Note: the PDK is modified. The flow below ran on IHP SG13G2 with a modified .lib file, in which the cells' delays, pin capacitances and power were randomly rescaled. The results are therefore not those of the original IHP SG13G2. The other PDK files (.lef, .gds, wire RC) are unchanged.

$ cat src/rtl/cussen_pkg.sv
// cussen_pkg: shared sizes and FSM state encoding for the cussen expander
package cussen_pkg;
  localparam int N = 9;
  localparam int W = 8;
  localparam int PW = 4;
  typedef enum logic [1:0] {IDLE, EXPAND, DONE} state_t;
endpackage

$ cat src/rtl/cussen_lookup.sv
// cussen_lookup: table lookup with range check against the count clamped to N
module cussen_lookup #(
  parameter int N = cussen_pkg::N,
  parameter int W = cussen_pkg::W,
  parameter int PW = cussen_pkg::PW
) (
  input  logic [W-1:0]  tbl [N],
  input  logic [PW-1:0] ptr,
  input  logic [PW-1:0] cnt,
  output logic [W-1:0]  val,
  output logic          err
);
  logic [PW-1:0] eff;
  always_comb begin
    eff = cnt > PW'(N) ? PW'(N) : cnt;
    err = ptr >= eff;
    val = err ? '0 : tbl[ptr];
  end
endmodule

$ cat src/rtl/cussen_expand.sv
// cussen_expand: rebuilds an N-element vector from a unique table and pointers, one element per cycle
module cussen_expand
  import cussen_pkg::*;
#(
  parameter int N = cussen_pkg::N,
  parameter int W = cussen_pkg::W,
  parameter int PW = cussen_pkg::PW
) (
  input  logic          clk,
  input  logic          rst_n,
  input  logic          in_valid,
  output logic          in_ready,
  input  logic [PW-1:0] unique_count,
  input  logic [W-1:0]  uniq1, uniq2, uniq3, uniq4, uniq5, uniq6, uniq7, uniq8, uniq9,
  input  logic [PW-1:0] ptr1, ptr2, ptr3, ptr4, ptr5, ptr6, ptr7, ptr8, ptr9,
  output logic [W-1:0]  out1, out2, out3, out4, out5, out6, out7, out8, out9,
  output logic          out_valid,
  input  logic          out_ready,
  output logic [N-1:0]  err_mask
);
  state_t state, nxt;
  logic [PW-1:0] k, cnt_q;
  logic [W-1:0] uin [N];
  logic [PW-1:0] pin [N];
  logic [W-1:0] uq [N];
  logic [PW-1:0] pq [N];
  logic [W-1:0] oq [N];
  logic [N-1:0] err_q;
  logic [W-1:0] val;
  logic bad, acc;
  assign uin = '{uniq1, uniq2, uniq3, uniq4, uniq5, uniq6, uniq7, uniq8, uniq9};
  assign pin = '{ptr1, ptr2, ptr3, ptr4, ptr5, ptr6, ptr7, ptr8, ptr9};
  assign {out1, out2, out3, out4, out5, out6, out7, out8, out9} =
    {oq[0], oq[1], oq[2], oq[3], oq[4], oq[5], oq[6], oq[7], oq[8]};
  assign in_ready = state == IDLE;
  assign out_valid = state == DONE;
  assign err_mask = err_q;
  assign acc = in_valid && in_ready;
  cussen_lookup #(.N(N), .W(W), .PW(PW)) u_lookup (
    .tbl(uq), .ptr(pq[k]), .cnt(cnt_q), .val(val), .err(bad)
  );
  always_comb begin
    nxt = IDLE;
    if (state == IDLE) nxt = in_valid ? EXPAND : IDLE;
    else if (state == EXPAND) nxt = k == PW'(N - 1) ? DONE : EXPAND;
    else if (state == DONE) nxt = out_ready ? IDLE : DONE;
  end
  always_ff @(posedge clk) begin
    if (!rst_n) state <= IDLE;
    else state <= nxt;
  end
  // inputs are snapshotted on acceptance; the walk only ever reads the snapshot
  always_ff @(posedge clk) begin
    if (!rst_n) begin
      k <= '0;
      cnt_q <= '0;
      err_q <= '0;
      oq <= '{default: '0};
    end else if (acc) begin
      uq <= uin;
      pq <= pin;
      cnt_q <= unique_count;
      k <= '0;
    end else if (state == EXPAND) begin
      oq[k] <= val;
      err_q[k] <= bad;
      k <= k + 1'b1;
    end
  end
endmodule

$ cat config.mk
export PLATFORM = ihp-sg13g2
export DESIGN_NAME = cussen_expand
export DESIGN_NICKNAME = d
export VERILOG_FILES = /design/src/rtl/cussen_pkg.sv /design/src/rtl/cussen_lookup.sv /design/src/rtl/cussen_expand.sv
export SDC_FILE = /design/constraint.sdc
export NUM_CORES = 1
export LEC_CHECK = 0
export BUFFER_PORTS_ARGS = -buffer_cell sg13g2_buf_2
export CAP_MARGIN = 25
export CORE_MARGIN = 20
export CORE_UTILIZATION = 30
export CTS_CLUSTER_SIZE = 5
export DETAILED_ROUTE_END_ITERATION = 10
export HOLD_SLACK_MARGIN = 0.06
export LIB_FILES = /design/modified/sg13g2_stdcell_typ_1p20V_25C.lib
export SETUP_SLACK_MARGIN = 0.05
export SLEW_MARGIN = 25
export SYNTH_ARGS = -nofsm -noshare
export SYNTH_HDL_FRONTEND = slang
export SYNTH_HIERARCHICAL = 1
export SYNTH_SLANG_ARGS = --single-unit
export TNS_END_PERCENT = 30
$ cat constraint.sdc
create_clock -name clk -period 2.2 [get_ports clk]
set_clock_uncertainty 0.05 [all_clocks]
set_input_delay 0 -clock clk [delete_from_list [all_inputs] [get_ports clk]]
set_output_delay 0 -clock clk [all_outputs]
set_load 0.01 [all_outputs]
$ cat ihp-sg13g2_excerpts/config.mk
# Excerpt of ihp-sg13g2/config.mk
# The design's config.mk overrides what is set with ?=.
export DONT_USE_CELLS += \
sg13g2_lgcp_1 \
sg13g2_sighold \
sg13g2_slgcp_1 \
sg13g2_dfrbp_2
export CORE_MARGIN ?= 17.5
export PLACE_DENSITY ?= 0.65
export MIN_ROUTING_LAYER    ?= Metal2
export MAX_ROUTING_LAYER    ?= Metal5
$ cat ihp-sg13g2_excerpts/tech.lef
# Excerpt of ihp-sg13g2/lef/sg13g2_tech.lef
LAYER Metal1
  TYPE ROUTING ;
  DIRECTION HORIZONTAL ;
  PITCH 0.42 ;
  WIDTH 0.16 ;
END Metal1
LAYER Metal2
  TYPE ROUTING ;
  DIRECTION VERTICAL ;
  PITCH 0.48 ;
  WIDTH 0.20 ;
END Metal2
LAYER Metal3
  TYPE ROUTING ;
  DIRECTION HORIZONTAL ;
  PITCH 0.42 ;
  WIDTH 0.20 ;
END Metal3
LAYER Metal4
  TYPE ROUTING ;
  DIRECTION VERTICAL ;
  PITCH 0.48 ;
  WIDTH 0.20 ;
END Metal4
LAYER Metal5
  TYPE ROUTING ;
  DIRECTION HORIZONTAL ;
  PITCH 0.42 ;
  WIDTH 0.20 ;
END Metal5
# Excerpt of ihp-sg13g2/lef/sg13g2_stdcell.lef
SITE CoreSite
  CLASS CORE ;
  SIZE 0.48 BY 3.78 ;
END CoreSite
$ cat ihp-sg13g2_excerpts/setRC.tcl
# Excerpt of ihp-sg13g2/setRC.tcl
# Resistance in kohm and capacitance in pF, per um of wire. Final timing uses extracted values instead.
set_layer_rc -layer Metal2 -resistance 2.53519E-03 -capacitance 1.69121E-04
set_layer_rc -layer Metal3 -resistance 1.54329E-03 -capacitance 1.82832E-04
set_layer_rc -layer Metal4 -resistance 6.31424E-04 -capacitance 1.66454E-04
set_layer_rc -layer Metal5 -resistance 6.84051E-04 -capacitance 8.57431E-05
set_wire_rc -signal -resistance 2.07259E-03 -capacitance 1.73072E-04
set_wire_rc -clock -resistance 2.48603E-03 -capacitance 1.44812E-04
$ cat ihp-sg13g2_excerpts/modified/cells.lib
/* Modified .lib (not the original IHP SG13G2 values) */
/* Excerpt of the modified library that the flow read. Cells: for some kinds of gate, the type with
   the most instances after synthesis of the first run. Some cells of the worst setup path after
   synthesis of the first run are included. Some of that path's arcs have their delay table, with
   only the index points near the path's slews and loads. Of an arc's conditions, only those that
   set its delay on the path are kept. The other tables are samples, cut to their first index
   points. Everything else is left out. */
/* /design/modified/sg13g2_stdcell_typ_1p20V_25C.lib (modified) */
library (sg13g2_stdcell_typ_1p20V_25C) {
  delay_model : table_lookup;
  capacitive_load_unit (1,pf);
  leakage_power_unit : "1pW";
  time_unit : "1ns";
  voltage_unit : "1V";
  input_threshold_pct_fall : 50;
  input_threshold_pct_rise : 50;
  nom_voltage : 1.2;
  output_threshold_pct_fall : 50;
  output_threshold_pct_rise : 50;
  slew_lower_threshold_pct_fall : 20;
  slew_lower_threshold_pct_rise : 20;
  slew_upper_threshold_pct_fall : 80;
  slew_upper_threshold_pct_rise : 80;
  power_lut_template (POWER_7x7ds1) {
    variable_1 : input_transition_time;
    variable_2 : total_output_net_capacitance;
  }
  lu_table_template (TIMING_DELAY_7x7ds1) {
    variable_1 : input_net_transition;
    variable_2 : total_output_net_capacitance;
  }
  power_lut_template (passive_POWER_7x1ds1) {
    variable_1 : input_transition_time;
  }
  cell (sg13g2_a21oi_1) {
    area : 9.072;
    cell_leakage_power : 220.941;
    pin (Y) {
      direction : "output";
      function : "!((A1*A2)+B1)";
    }
    pin (A1) {
      direction : "input";
      capacitance : 0.00452088;
    }
    pin (A2) {
      direction : "input";
      capacitance : 0.00457424;
    }
    pin (B1) {
      direction : "input";
      capacitance : 0.00431743;
    }
  }
  cell (sg13g2_a22oi_1) {
    area : 10.8486;
    pin (Y) {
      direction : "output";
      function : "!((A1*A2)+(B1*B2))";
      timing () {
        related_pin : "B1";
        timing_sense : negative_unate;
        timing_type : combinational;
        when : "(A1 * !A2)";
        cell_rise (TIMING_DELAY_7x7ds1) {
          index_1 ("0.0186, 0.0966, 0.174");
          index_2 ("0.001, 0.0234");
          values ( \
            "0.0667043, 0.221463", \
            "0.102485, 0.263516", \
            "0.12689, 0.303772" \
          );
        }
      }
    }
    pin (A1) {
      direction : "input";
      capacitance : 0.00465542;
    }
    pin (A2) {
      direction : "input";
      capacitance : 0.00464353;
    }
    pin (B1) {
      direction : "input";
      capacitance : 0.0045568;
    }
    pin (B2) {
      direction : "input";
      capacitance : 0.00452309;
    }
  }
  cell (sg13g2_and2_1) {
    area : 9.072;
    cell_leakage_power : 272.468;
    pin (X) {
      direction : "output";
      function : "(A*B)";
      timing () {
        related_pin : "B";
        timing_sense : positive_unate;
        timing_type : combinational;
        cell_fall (TIMING_DELAY_7x7ds1) {
          index_1 ("0.0186, 0.0966");
          index_2 ("0.001, 0.0234, 0.039");
          values ( \
            "0.0460836, 0.0884738, 0.114763", \
            "0.0730244, 0.116263, 0.14266" \
          );
        }
      }
    }
    pin (A) {
      direction : "input";
      capacitance : 0.00284767;
    }
    pin (B) {
      direction : "input";
      capacitance : 0.00284045;
    }
  }
  cell (sg13g2_buf_1) {
    area : 7.2576;
    cell_leakage_power : 188.642;
    pin (X) {
      direction : "output";
      function : "A";
      timing () {
        related_pin : "A";
        timing_sense : positive_unate;
        timing_type : combinational;
        cell_rise (TIMING_DELAY_7x7ds1) {
          index_1 ("0.0186, 0.0966, 0.174");
          index_2 ("0.0234, 0.039, 0.0648");
          values ( \
            "0.092252, 0.127113, 0.184655", \
            "0.119382, 0.1543, 0.211752", \
            "0.136623, 0.171474, 0.229023" \
          );
        }
      }
    }
    pin (A) {
      direction : "input";
      capacitance : 0.00262553;
    }
  }
  cell (sg13g2_dfrbpq_1) {
    area : 48.9888;
    cell_leakage_power : 990.401;
    pin (Q) {
      direction : "output";
      function : "IQ";
      timing () {
        related_pin : "CLK";
        timing_sense : non_unate;
        timing_type : rising_edge;
        cell_rise (TIMING_DELAY_7x7ds1) {
          index_1 ("0.0186, 0.0966, 0.174");
          index_2 ("0.001, 0.0234");
          values ( \
            "0.153186, 0.217125", \
            "0.190005, 0.254508", \
            "0.215161, 0.279545" \
          );
        }
      }
    }
    pin (CLK) {
      direction : "input";
      capacitance : 0.00371137;
      internal_power () {
        rise_power (passive_POWER_7x1ds1) {
          index_1 ("0.0186, 0.0966, 0.174");
          values ( \
            "0.0102735, 0.00991427, 0.00993882" \
          );
        }
      }
    }
    pin (D) {
      direction : "input";
      capacitance : 0.00190229;
    }
    pin (RESET_B) {
      direction : "input";
      capacitance : 0.00681612;
    }
    ff (IQ,IQN) {
      clear : "RESET_B'";
      clocked_on : "CLK";
      next_state : "D";
    }
  }
  cell (sg13g2_inv_1) {
    area : 5.4432;
    cell_leakage_power : 76.2339;
    pin (Y) {
      direction : "output";
      function : "!(A)";
      timing () {
        related_pin : "A";
        timing_sense : negative_unate;
        timing_type : combinational;
        cell_rise (TIMING_DELAY_7x7ds1) {
          index_1 ("0.0186, 0.0966, 0.174");
          index_2 ("0.001, 0.0234, 0.039");
          values ( \
            "0.0187139, 0.0772562, 0.116605", \
            "0.0362484, 0.115915, 0.156831", \
            "0.045008, 0.146537, 0.192226" \
          );
        }
      }
    }
    pin (A) {
      direction : "input";
      capacitance : 0.00389973;
    }
  }
  cell (sg13g2_mux2_1) {
    area : 18.144;
    cell_leakage_power : 413.85;
    pin (X) {
      direction : "output";
      function : "(!S*A0)+(S*A1)";
      internal_power () {
        related_pin : "S";
        rise_power (POWER_7x7ds1) {
          index_1 ("0.0186, 0.0966");
          index_2 ("0.001, 0.0234");
          values ( \
            "0.00880447, 0.00917365", \
            "0.00871587, 0.00906633" \
          );
        }
      }
    }
    pin (A0) {
      direction : "input";
      capacitance : 0.00322544;
    }
    pin (A1) {
      direction : "input";
      capacitance : 0.00334615;
    }
    pin (S) {
      direction : "input";
      capacitance : 0.00585836;
    }
  }
  cell (sg13g2_mux4_1) {
    area : 38.1024;
    pin (X) {
      direction : "output";
      function : "(A0*(!S0*!S1))+(A1*(S0*!S1))+(A2*(!S0*S1))+(A3*(S0*S1))";
      timing () {
        related_pin : "A1";
        timing_sense : positive_unate;
        timing_type : combinational;
        cell_fall (TIMING_DELAY_7x7ds1) {
          index_1 ("0.0186, 0.0966");
          index_2 ("0.001, 0.0234");
          values ( \
            "0.14237, 0.212363", \
            "0.169256, 0.239308" \
          );
        }
      }
    }
    pin (A0) {
      direction : "input";
      capacitance : 0.00322758;
    }
    pin (A1) {
      direction : "input";
      capacitance : 0.0032013;
    }
    pin (A2) {
      direction : "input";
      capacitance : 0.00322602;
    }
    pin (A3) {
      direction : "input";
      capacitance : 0.00329766;
    }
    pin (S0) {
      direction : "input";
      capacitance : 0.00956858;
    }
    pin (S1) {
      direction : "input";
      capacitance : 0.00582094;
    }
  }
  cell (sg13g2_nand2b_1) {
    area : 9.072;
    cell_leakage_power : 187.782;
    pin (Y) {
      direction : "output";
      function : "!(!A_N*B)";
      timing () {
        related_pin : "A_N";
        timing_sense : positive_unate;
        timing_type : combinational;
        cell_rise (TIMING_DELAY_7x7ds1) {
          index_1 ("0.0186, 0.0966, 0.174");
          index_2 ("0.001, 0.0234");
          values ( \
            "0.0395883, 0.0893479", \
            "0.0649352, 0.115129", \
            "0.080921, 0.131573" \
          );
        }
      }
      internal_power () {
        related_pin : "B";
        rise_power (POWER_7x7ds1) {
          index_1 ("0.0186, 0.0966, 0.174");
          index_2 ("0.001, 0.0234, 0.039");
          values ( \
            "0.00175189, 0.00188318, 0.00186072", \
            "0.00162783, 0.00177008, 0.0017908", \
            "0.00173964, 0.00171834, 0.00174972" \
          );
        }
      }
    }
    pin (A_N) {
      direction : "input";
      capacitance : 0.00269062;
    }
    pin (B) {
      direction : "input";
      capacitance : 0.00363044;
    }
  }
  cell (sg13g2_nor2_1) {
    area : 7.2576;
    cell_leakage_power : 131.019;
    pin (Y) {
      direction : "output";
      function : "!(A+B)";
      timing () {
        related_pin : "A";
        timing_sense : negative_unate;
        timing_type : combinational;
        cell_rise (TIMING_DELAY_7x7ds1) {
          index_1 ("0.0186, 0.0966");
          index_2 ("0.001, 0.0234");
          values ( \
            "0.029783, 0.122771", \
            "0.0465835, 0.144868" \
          );
        }
      }
    }
    pin (A) {
      direction : "input";
      capacitance : 0.00370963;
    }
    pin (B) {
      direction : "input";
      capacitance : 0.00356125;
    }
  }
  cell (sg13g2_o21ai_1) {
    area : 9.072;
    cell_leakage_power : 164.632;
    pin (Y) {
      direction : "output";
      function : "!((A1+A2)*B1)";
      timing () {
        related_pin : "A1";
        timing_sense : negative_unate;
        timing_type : combinational;
        cell_fall (TIMING_DELAY_7x7ds1) {
          index_1 ("0.0186, 0.0966, 0.174");
          index_2 ("0.001, 0.0234, 0.039");
          values ( \
            "0.031513, 0.0961411, 0.140145", \
            "0.0497843, 0.120057, 0.16438", \
            "0.0611225, 0.140283, 0.186356" \
          );
        }
      }
    }
    pin (A1) {
      direction : "input";
      capacitance : 0.00357384;
    }
    pin (A2) {
      direction : "input";
      capacitance : 0.00354104;
    }
    pin (B1) {
      direction : "input";
      capacitance : 0.00340221;
    }
  }
  cell (sg13g2_or3_1) {
    area : 12.7008;
    cell_leakage_power : 235.311;
    pin (X) {
      direction : "output";
      function : "(A+B+C)";
      timing () {
        related_pin : "A";
        timing_sense : positive_unate;
        timing_type : combinational;
        cell_rise (TIMING_DELAY_7x7ds1) {
          index_1 ("0.0186, 0.0966");
          index_2 ("0.001, 0.0234");
          values ( \
            "0.0529362, 0.108402", \
            "0.0864624, 0.142251" \
          );
        }
      }
    }
    pin (A) {
      direction : "input";
      capacitance : 0.00394323;
    }
    pin (B) {
      direction : "input";
      capacitance : 0.003842;
    }
    pin (C) {
      direction : "input";
      capacitance : 0.00365268;
    }
  }
  cell (sg13g2_tiehi) {
    area : 7.2576;
    cell_leakage_power : 64.4534;
    pin (L_HI) {
      direction : "output";
      function : "1";
    }
  }
  cell (sg13g2_xnor2_1) {
    area : 14.5152;
    cell_leakage_power : 247.354;
    pin (Y) {
      direction : "output";
      function : "!(A^B)";
      timing () {
        related_pin : "A";
        timing_sense : non_unate;
        timing_type : combinational;
        cell_rise (TIMING_DELAY_7x7ds1) {
          index_1 ("0.0186, 0.0966");
          index_2 ("0.001, 0.0234");
          values ( \
            "0.0565719, 0.193872", \
            "0.0852153, 0.227326" \
          );
        }
      }
    }
    pin (A) {
      direction : "input";
      capacitance : 0.00719589;
    }
    pin (B) {
      direction : "input";
      capacitance : 0.00651304;
    }
  }
}
# results with the modified .lib
# Cells and area after synthesis of the first run, for the excerpt's cell types
# cell_type count total_area_um2
set synth_cells_by_type {}
lappend synth_cells_by_type {dfrbpq_1 199 9748.8}
lappend synth_cells_by_type {mux2_1 161 2921.2}
lappend synth_cells_by_type {nand2b_1 54 489.9}
lappend synth_cells_by_type {and2_1 47 426.4}
lappend synth_cells_by_type {buf_1 24 174.2}
lappend synth_cells_by_type {a21oi_1 23 208.7}
lappend synth_cells_by_type {o21ai_1 23 208.7}
lappend synth_cells_by_type {mux4_1 20 762.0}
lappend synth_cells_by_type {a22oi_1 12 130.2}
lappend synth_cells_by_type {inv_1 9 49.0}
lappend synth_cells_by_type {nor2_1 5 36.3}
lappend synth_cells_by_type {or3_1 2 25.4}
lappend synth_cells_by_type {xnor2_1 1 14.5}
lappend synth_cells_by_type {tiehi 1 7.3}
lappend synth_cells_by_type {{other types (22)} 132 1667.4}
lappend synth_cells_by_type {{all cells} 713 16869.8}

# Worst setup path after synthesis of the first run, arc by arc
# OpenSTA, ideal clock, no wires.
dict set report synth_launch {
  kind {register to register}
  launch_clk_at_ns 0.0000
}
# cell_type pins edges input_slew_ns fanout load_cap_pF cell_delay_ns
set synth_path_arcs {}
lappend synth_path_arcs {dfrbpq_1 {CLK -> Q} {rise -> rise} 0.0000 1 0.0101 0.1703}
lappend synth_path_arcs {buf_8 {A -> X} {rise -> rise} 0.0510 10 0.0330 0.0674}
lappend synth_path_arcs {buf_1 {A -> X} {rise -> rise} 0.0250 10 0.0405 0.1326}
lappend synth_path_arcs {o21ai_1 {A1 -> Y} {rise -> fall} 0.1381 1 0.0032 0.0631}
lappend synth_path_arcs {mux4_1 {A1 -> X} {fall -> fall} 0.0353 1 0.0033 0.1554}
lappend synth_path_arcs {o21ai_1 {A2 -> Y} {fall -> rise} 0.0353 1 0.0201 0.1364}
lappend synth_path_arcs {buf_16 {A -> X} {rise -> rise} 0.1584 10 0.1227 0.1105}
lappend synth_path_arcs {buf_16 {A -> X} {rise -> rise} 0.0395 10 0.0729 0.0643}
lappend synth_path_arcs {mux4_1 {S0 -> X} {rise -> fall} 0.0262 1 0.0033 0.1822}
lappend synth_path_arcs {mux2_1 {A1 -> X} {fall -> fall} 0.0347 1 0.0044 0.1010}
lappend synth_path_arcs {a22oi_1 {B1 -> Y} {fall -> rise} 0.0346 1 0.0044 0.0977}
lappend synth_path_arcs {a221oi_1 {C1 -> Y} {rise -> fall} 0.0924 1 0.0026 0.0632}
lappend synth_path_arcs {buf_1 {A -> X} {fall -> fall} 0.0943 9 0.0359 0.1353}
lappend synth_path_arcs {mux2_1 {A0 -> X} {fall -> fall} 0.0940 1 0.0028 0.1177}
lappend synth_path_arcs {and2_1 {B -> X} {fall -> fall} 0.0318 1 0.0019 0.0524}
dict set report synth_path_end {
  arrival_ns 1.6495
  t_required_ns 2.0366
  path_slack_ns 0.3870
}

# results with the modified .lib
==> flow_summary.toml, run 1 <==
[worst_setup_path]
cp.required_ns = 2.35
critPathMaxStageDelay_ns = 0.30
rrSetupSlack_ns = 0.20
crit_path_start_kind = "flip-flop"
end_kind = "flip-flop"
path_class = "flip-flop to flip-flop"
crit_path_top_delay_cell = "dfrbpq_1"
cp_max_fo = 8
rr_worst_depth = 10
r2r-start = "k[2]"
arrival_ns = 2.15
crit_chain = "mux4_1, o21ai_1, buf_2, nor3_1, o21ai_1, buf_1, a21o_1, buf_2, mux2_1, and2_1"
reg2reg_to = "err_mask[0]"

[placement]
port_buffers = 198
postPlaceCellArea_um2 = 20040
place_hpwl_mm = 29.61
dp_cells = 1132
gp_congestion = 0.5470

[yosys]
synth.most_common_cell = "dfrbpq_1"
ys_warn_count = 4
yosysTopAreaCell = "dfrbpq_1"
synth_area_um2 = 16870
synthFlopType = "dfrbpq_1"
ys_seq_elements = 199
synth_cell_types = 36
seq_area_frac_synth_pct = 57.79
netlist_instances = 713
avgSynthCellArea_um2 = 23.66
synthTopCellsByCount = "dfrbpq_1, mux2_1, nand2b_1, and2_1"
synthTopCellsByArea = "dfrbpq_1, mux2_1, mux4_1"
yosys.area.top_type_share_pct = 57.79

[detailed_routing]
drt-total-wl_mm = 39.76
wire_per_inst_um = 29.20
drc = 0
route.metal4.wl_um = 190
wl_metal3_mm = 17.60
num_vias = 6790
first_pass_iters = 4
drt-initial-drc-count = 218
drt-metal2-wl_mm = 21.98
drt.antenna.violating_nets = 0
avgViaCountPerCell = 4.985

[power]
p_leak_nw = 2598
irDropWorstVdd_v = 0.003542
power.density_nw_per_um2 = 405.6

[worst_hold_path]
hold_depth = 3
min_from = "ptr5[1]"
hp-class = "input port to flip-flop"
worstHoldEndpoint = "pq[17]"

[final_layout]
synthToLayoutAreaGrowth_pct = 44.33
postLayoutCellArea_um2 = 24350
antenna-diode-count = 0
drive_gt1_share_pct = 23.20
final_nets = 1473
final_cells = 1362

[timing]
hold_viol = 0
drv_fanout = 1
setup_violations = 0
grt_setup_unrepaired = "no"
min_period_ns = 2.003
fmaxAchievable_mhz = 499.4
setup_tns_ns = 0
worst_slew_pin_slew_ns = 0.4590
maxSlewHeadroom_pct = 81.69
period_share_pct = 91.02
slew_viol_final = 0

[floorplanning]
nWellTaps = 0
die-width_um = 277.1
ioPinCount = 199
design.die.area_um2 = 76800
die_h_um = 277.1
rows = 62
core_um2 = 55460
start_util_pct = 30.42

[grt]
grt_max_degree = 17
grt_pass1_vias = 7528
grt_overflow = 0
grt_pass1_wl_mm = 57.81
track_usage_pct = 6.724
antenna_found_initial = 0

[clocking]
cts_buffer_depth = 3
h-tree-depth = 5
cts_buffers = 49
clkSlewWorstSetupHoldPaths_ns = 0.03
clock_latency_ns = 0.32
cts-root-buf = "buf_8"
clock-sinks = 199
cts_tree = "done"

[job]
maxCapViolCount = 0

[outcome]
violations = "fanout limit"
status = "complete, but fails checks"
critical path, delay by kind of cell (launching register included):
family                 cells  cell delay (ns)
AOI/OAI and AO/OA          3             0.55
buffers and inverters      3             0.51
muxes                      2             0.37
DFF                        1             0.30
and+or+nand+nor            2             0.11
sequential cells by signal, summed over array words and instances (netlist names):
name and flops:
uq 72, pq 36, err_mask 9, out1 8, out2 8, out3 8, out4 8, out5 8
out6 8, out7 8, out8 8, out9 8, cnt_q 4, k 4, state 2
cells in the final DEF (no fill, tap or decap), types with 5 or more instances in the layout:
| master | instances |
|---|---|
| buf_2 | 215 |
| dfrbpq_1 | 199 |
| tiehi | 199 |
| dlygate4sd3_1 | 164 |
| mux2_1 | 161 |
| buf_1 | 71 |
| nand2b_1 | 54 |
| and2_1 | 46 |
| buf_8 | 36 |
| nand2_1 | 24 |
| o21ai_1 | 23 |
| a21oi_1 | 23 |
| mux4_1 | 20 |
| a21oi_2 | 19 |
| nand2_2 | 18 |
| inv_1 | 16 |
| buf_16 | 16 |
| a22oi_1 | 12 |
| a221oi_1 | 8 |
| nand3_1 | 5 |
power breakdown:
group | internal [mW] | total (mW) | switching (mW)
clock | 1.91 | 3.26 | 1.35
combinational | 0.792 | 1.35 | 0.562
sequential | 5.06 | 5.26 | 0.199
timing repair:
action                                 in CTS  in global routing
setup buffers                               0                 10
hold buffers                              157                  7
setup endpoints to repair                   0                 33
endpoints found under the hold margin     135                  7
gates resized for setup                     0                  7
per-layer routing:
layer   part of all wire [%]  track usage (%)
Metal2                    55            16.50
Metal3                    44            10.92
Metal4                  0.48          0.03920
Metal5                     0                0
metrics by stage:
| step | utilization [%] | setup slack [ns] | hold WS [ns] | power, mW |
|---|---|---|---|---|
| 2_1_floorplan | - | 0.3870 | 0.07020 | 6.169 |
| 3_3_place_gp | 36.13 | 0.1634 | 0.1191 | 6.466 |
| 3_5_place_dp | 36.13 | 0.1119 | 0.1193 | 6.478 |
| 4_1_cts | 43.54 | 0.1081 | 0.06043 | 9.917 |
| 5_1_grt | 43.91 | 0.05259 | 0.06270 | 10.23 |
| 6_report | 43.91 | 0.1975 | 0.09929 | 9.877 |
cell type report:
type	instances	area, um2
Fill cell	3194	31110
Inverter	11	67.13
Clock inverter	7	38.10
Clock buffer	49	1504
Sequential cell	199	9749
Multi-Input combinational cell	442	6303
Tie cell	199	1444
Timing Repair Buffer	455	5244
cell families (layout without fill, tap and decap cells):
| family | Yosys count | count (layout) | share of synthesized area (%) |
|---|---|---|---|
| compound gates | 87 | 87 | 5.719 |
| xor+xnor | 2 | 2 | 0.1721 |
| buf+inv | 71 | 522 | 4.840 |
| flops | 199 | 199 | 57.79 |
| mux | 181 | 181 | 21.83 |
| other cells | 1 | 199 | 0.04302 |
| simple gates | 172 | 172 | 9.604 |
how the worst max path moves through the flow:
stage / start / to / slack (ns) / cells past startpoint
final: k[2] / err_mask[0] / 0.20 / 10
after detailed placement: k[1] / out7[0] / 0.11 / 13
after global routing: k[1] / out7[1] / 0.05 / 14
after CTS: k[1] / out3[2] / 0.11 / 13
after floorplan: k[1] / out1[0] / 0.39 / 14
after global placement: k[1] / out8[7] / 0.16 / 14
Power figures use the tool's default switching activity.
==> run 2: changes to the inputs <==
- GPL_ROUTABILITY_DRIVEN: default -> 0
- SYNTH_HIERARCHICAL: 1 -> default
# results with the modified .lib
==> run 2 against run 1 <==
The run still ends with fanout limit unresolved. Setup slack got worse by 0.012 ns. Combinational power decreased by 14%. Worst hold slack worse by 0.0096 ns. Critical path depth rose by 2. Die area fell by 3.3%. Non-clock buffer count decreased by 57. First-iteration DRC count increased by 26%. Global-route usage grew 0.21 points. Critical path type unchanged. Largest cell class unchanged. Largest power group unchanged.
==> flow_summary.toml, run 2 <==
[detailed_routing]
drt-total-wl_mm = 39.60
drt.antenna.violating_nets = 0
drc = 0
drt-initial-drc-count = 274
num_vias = 6853
first_pass_iters = 4
avgViaCountPerCell = 5.259
wire_per_inst_um = 30.39

[yosys]
synth_cell_types = 35
netlist_instances = 710
avgSynthCellArea_um2 = 22.84
synthFlopType = "dfrbpq_1"
ys_seq_elements = 199
ys_warn_count = 1
muxShareOfSynthArea_pct = 17.43
synth-simple-area-share_pct = 10.01
synth_area_um2 = 16220
synth.most_common_cell = "dfrbpq_1"
synth_compound_area_share_pct = 7.147
yosysTopAreaCell = "dfrbpq_1"
seq_area_frac_synth_pct = 60.12
synthTopCellsByArea = "dfrbpq_1, mux2_1, o21ai_1"
yosys.area.top_type_share_pct = 60.12
synth_comb_area_leader = "multiplexers"
yosys.area_share.xor_xnor_pct = 0.2686
synthTopCellsByCount = "dfrbpq_1, mux2_1, o21ai_1, nand3_1, nand2_1"

[grt]
grt_pass1_vias = 7448
grt_overflow = 0
grt_max_degree = 17
track_usage_pct = 6.932
antenna_found_initial = 0
grt_pass1_wl_mm = 57.44

[power]
sw_frac_of_total_pct = 21.28
p_comb_share_pct = 12.2
irDropWorstVdd_v = 0.02065
p_sw_mw = 2.037
p_int_mw = 7.531
power.density_nw_per_um2 = 419.4
p_leak_nw = 2469
pwr-share-seq_pct = 53.8
power_frac_clock_pct = 34.0

[outcome]
status = "complete, but fails checks"
violations = "fanout limit"

[worst_setup_path]
path_class = "flip-flop to flip-flop"
r2r-start = "k[2]"
cp.required_ns = 2.34
end_kind = "flip-flop"
rrSetupSlack_ns = 0.19
reg2reg_to = "out3[4]"
arrival_ns = 2.15
crit_path_start_kind = "flip-flop"
cp_max_fo = 8
rr_worst_depth = 12

[final_layout]
synthToLayoutAreaGrowth_pct = 40.72
mostFrequentLayoutCell = "buf_2"
regMostFlops = "uq"
drive_gt1_share_pct = 21.87
largest_register_ffs = 72
multiInputGateArea_um2 = 5654
mostFrequentLayoutCells = "buf_2, tiehi, dfrbpq_1, dlygate4sd3_1, mux2_1"
seqCellArea_um2 = 9751
final_cells = 1303
fillers = 3041
antenna-diode-count = 0
final_nets = 1414

[floorplanning]
die-width_um = 272.5
design.die.area_um2 = 74250
die_h_um = 272.5
ioPinCount = 199
rows = 60
core_um2 = 52690
nWellTaps = 0
start_util_pct = 30.77

[timing]
drv_fanout = 1
setup_violations = 0
maxSlewHeadroom_pct = 84.94
hold_viol = 0
worst_slack_ns = 0.1855
period_share_pct = 91.57
slew_viol_final = 0
fmaxAchievable_mhz = 496.4
min_period_ns = 2.015
worst_slew_pin_slew_ns = 0.3777
holdWs_ns = 0.08967
grt_setup_unrepaired = "no"

[clocking]
cts_tree = "done"
clkSlewWorstSetupHoldPaths_ns = 0.03
clock-sinks = 199
clock_latency_ns = 0.31
h-tree-depth = 5
cts_buffer_depth = 3
cts_buffers = 49
cts-root-buf = "buf_8"

[worst_hold_path]
worstHoldEndpoint = "uq[14]"
hold_depth = 4
min_from = "uniq8[6]"
hp-class = "input port to flip-flop"

[placement]
dp_cells = 1124
port_buffers = 198
place_hpwl_mm = 29.43
place_ws_ns = -0.0006777

[job]
maxCapViolCount = 0
## run 2: cell types whose count changed after synthesis, sizes merged, moves of 5 or more
cell / before / now
nor2b: 4 / 9
mux2: 161 / 115
nand3: 5 / 87
a221oi: 8 / 3
and2: 47 / 15
or2: 0 / 6
o21ai: 23 / 94
nand2b: 56 / 5
a21oi: 42 / 6
## run 2: critical path, stage by stage, from the launching register on
cell and delay [ns]:
dfrbpq_1 0.28, buf_1 0.15, nor3_2 0.04, a221oi_1 0.18, a21o_2 0.28, buf_8 0.11
buf_2 0.12, mux4_1 0.23, a22oi_1 0.11, nand2_1 0.09, nand2_2 0.04, buf_2 0.14
o21ai_1 0.06
## run 2: logic make-up after synthesis
logic type	after synthesis
AO/OA/AOI/OAI	121
XOR/XNOR	3
buffers and inverters	70
flip-flops	199
multiplexers	134
other	1
AND/OR/NAND/NOR	182
## run 2: final cells by class
type / count / share of cell area (%)
Inverter: 11 / 0.2863
Timing Repair Buffer: 398 / 19.12
Tie cell: 199 / 6.330
Clock inverter: 7 / 0.1670
Sequential cell: 199 / 42.73
Multi-Input combinational cell: 440 / 24.78
Clock buffer: 49 / 6.592
## run 2: worst max-delay path by stage
stage / slack [ns] / cells past startpoint / startpoint / end
global placement: 0.04 / 13 / k[1] / out4[1]
floorplan: 0.57 / 12 / k[1] / out1[6]
finish: 0.19 / 12 / k[2] / out3[4]
CTS: 0.07 / 13 / k[1] / out2[5]
detailed placement: -0.0007 / 13 / k[1] / out5[1]
global route: 0.05 / 12 / k[3] / out4[7]
## run 2: per-layer routing
metal	GRT usage, %	vias to the layer above	wire, um
Metal1	-	3697	-
Metal2	16.96	3096	21330
Metal3	11.25	60	17890
Metal4	0.08732	0	379
Metal5	0	-	0
## run 2: timing repair
action	in CTS	in global routing
hold endpoints to repair	140	0
pin swaps	1	1
setup endpoints to repair	21	48
resized for setup	1	2
hold buffers	115	0
setup buffers	0	8
## run 2: power by group through the flow
stage	logic, mW	clock network (mW)	registers [mW]
after floorplan	0.811	0	5.12
after global placement	1.02	0	5.18
after detailed placement	1.03	0	5.19
after CTS	1.15	3.29	5.15
after global routing	1.27	3.44	5.18
final	1.16	3.26	5.15
## run 2: through the flow
step,power [mW],instance area [um2],utilization (%),TNS [ns]
after global routing,9.893,22820,43.31,0
after detailed placement,6.220,19330,36.68,-0.0006777
final,9.570,22820,43.31,0
after floorplan,5.932,17650,-,0
after CTS,9.603,22750,43.17,0
after global placement,6.207,19330,36.68,0
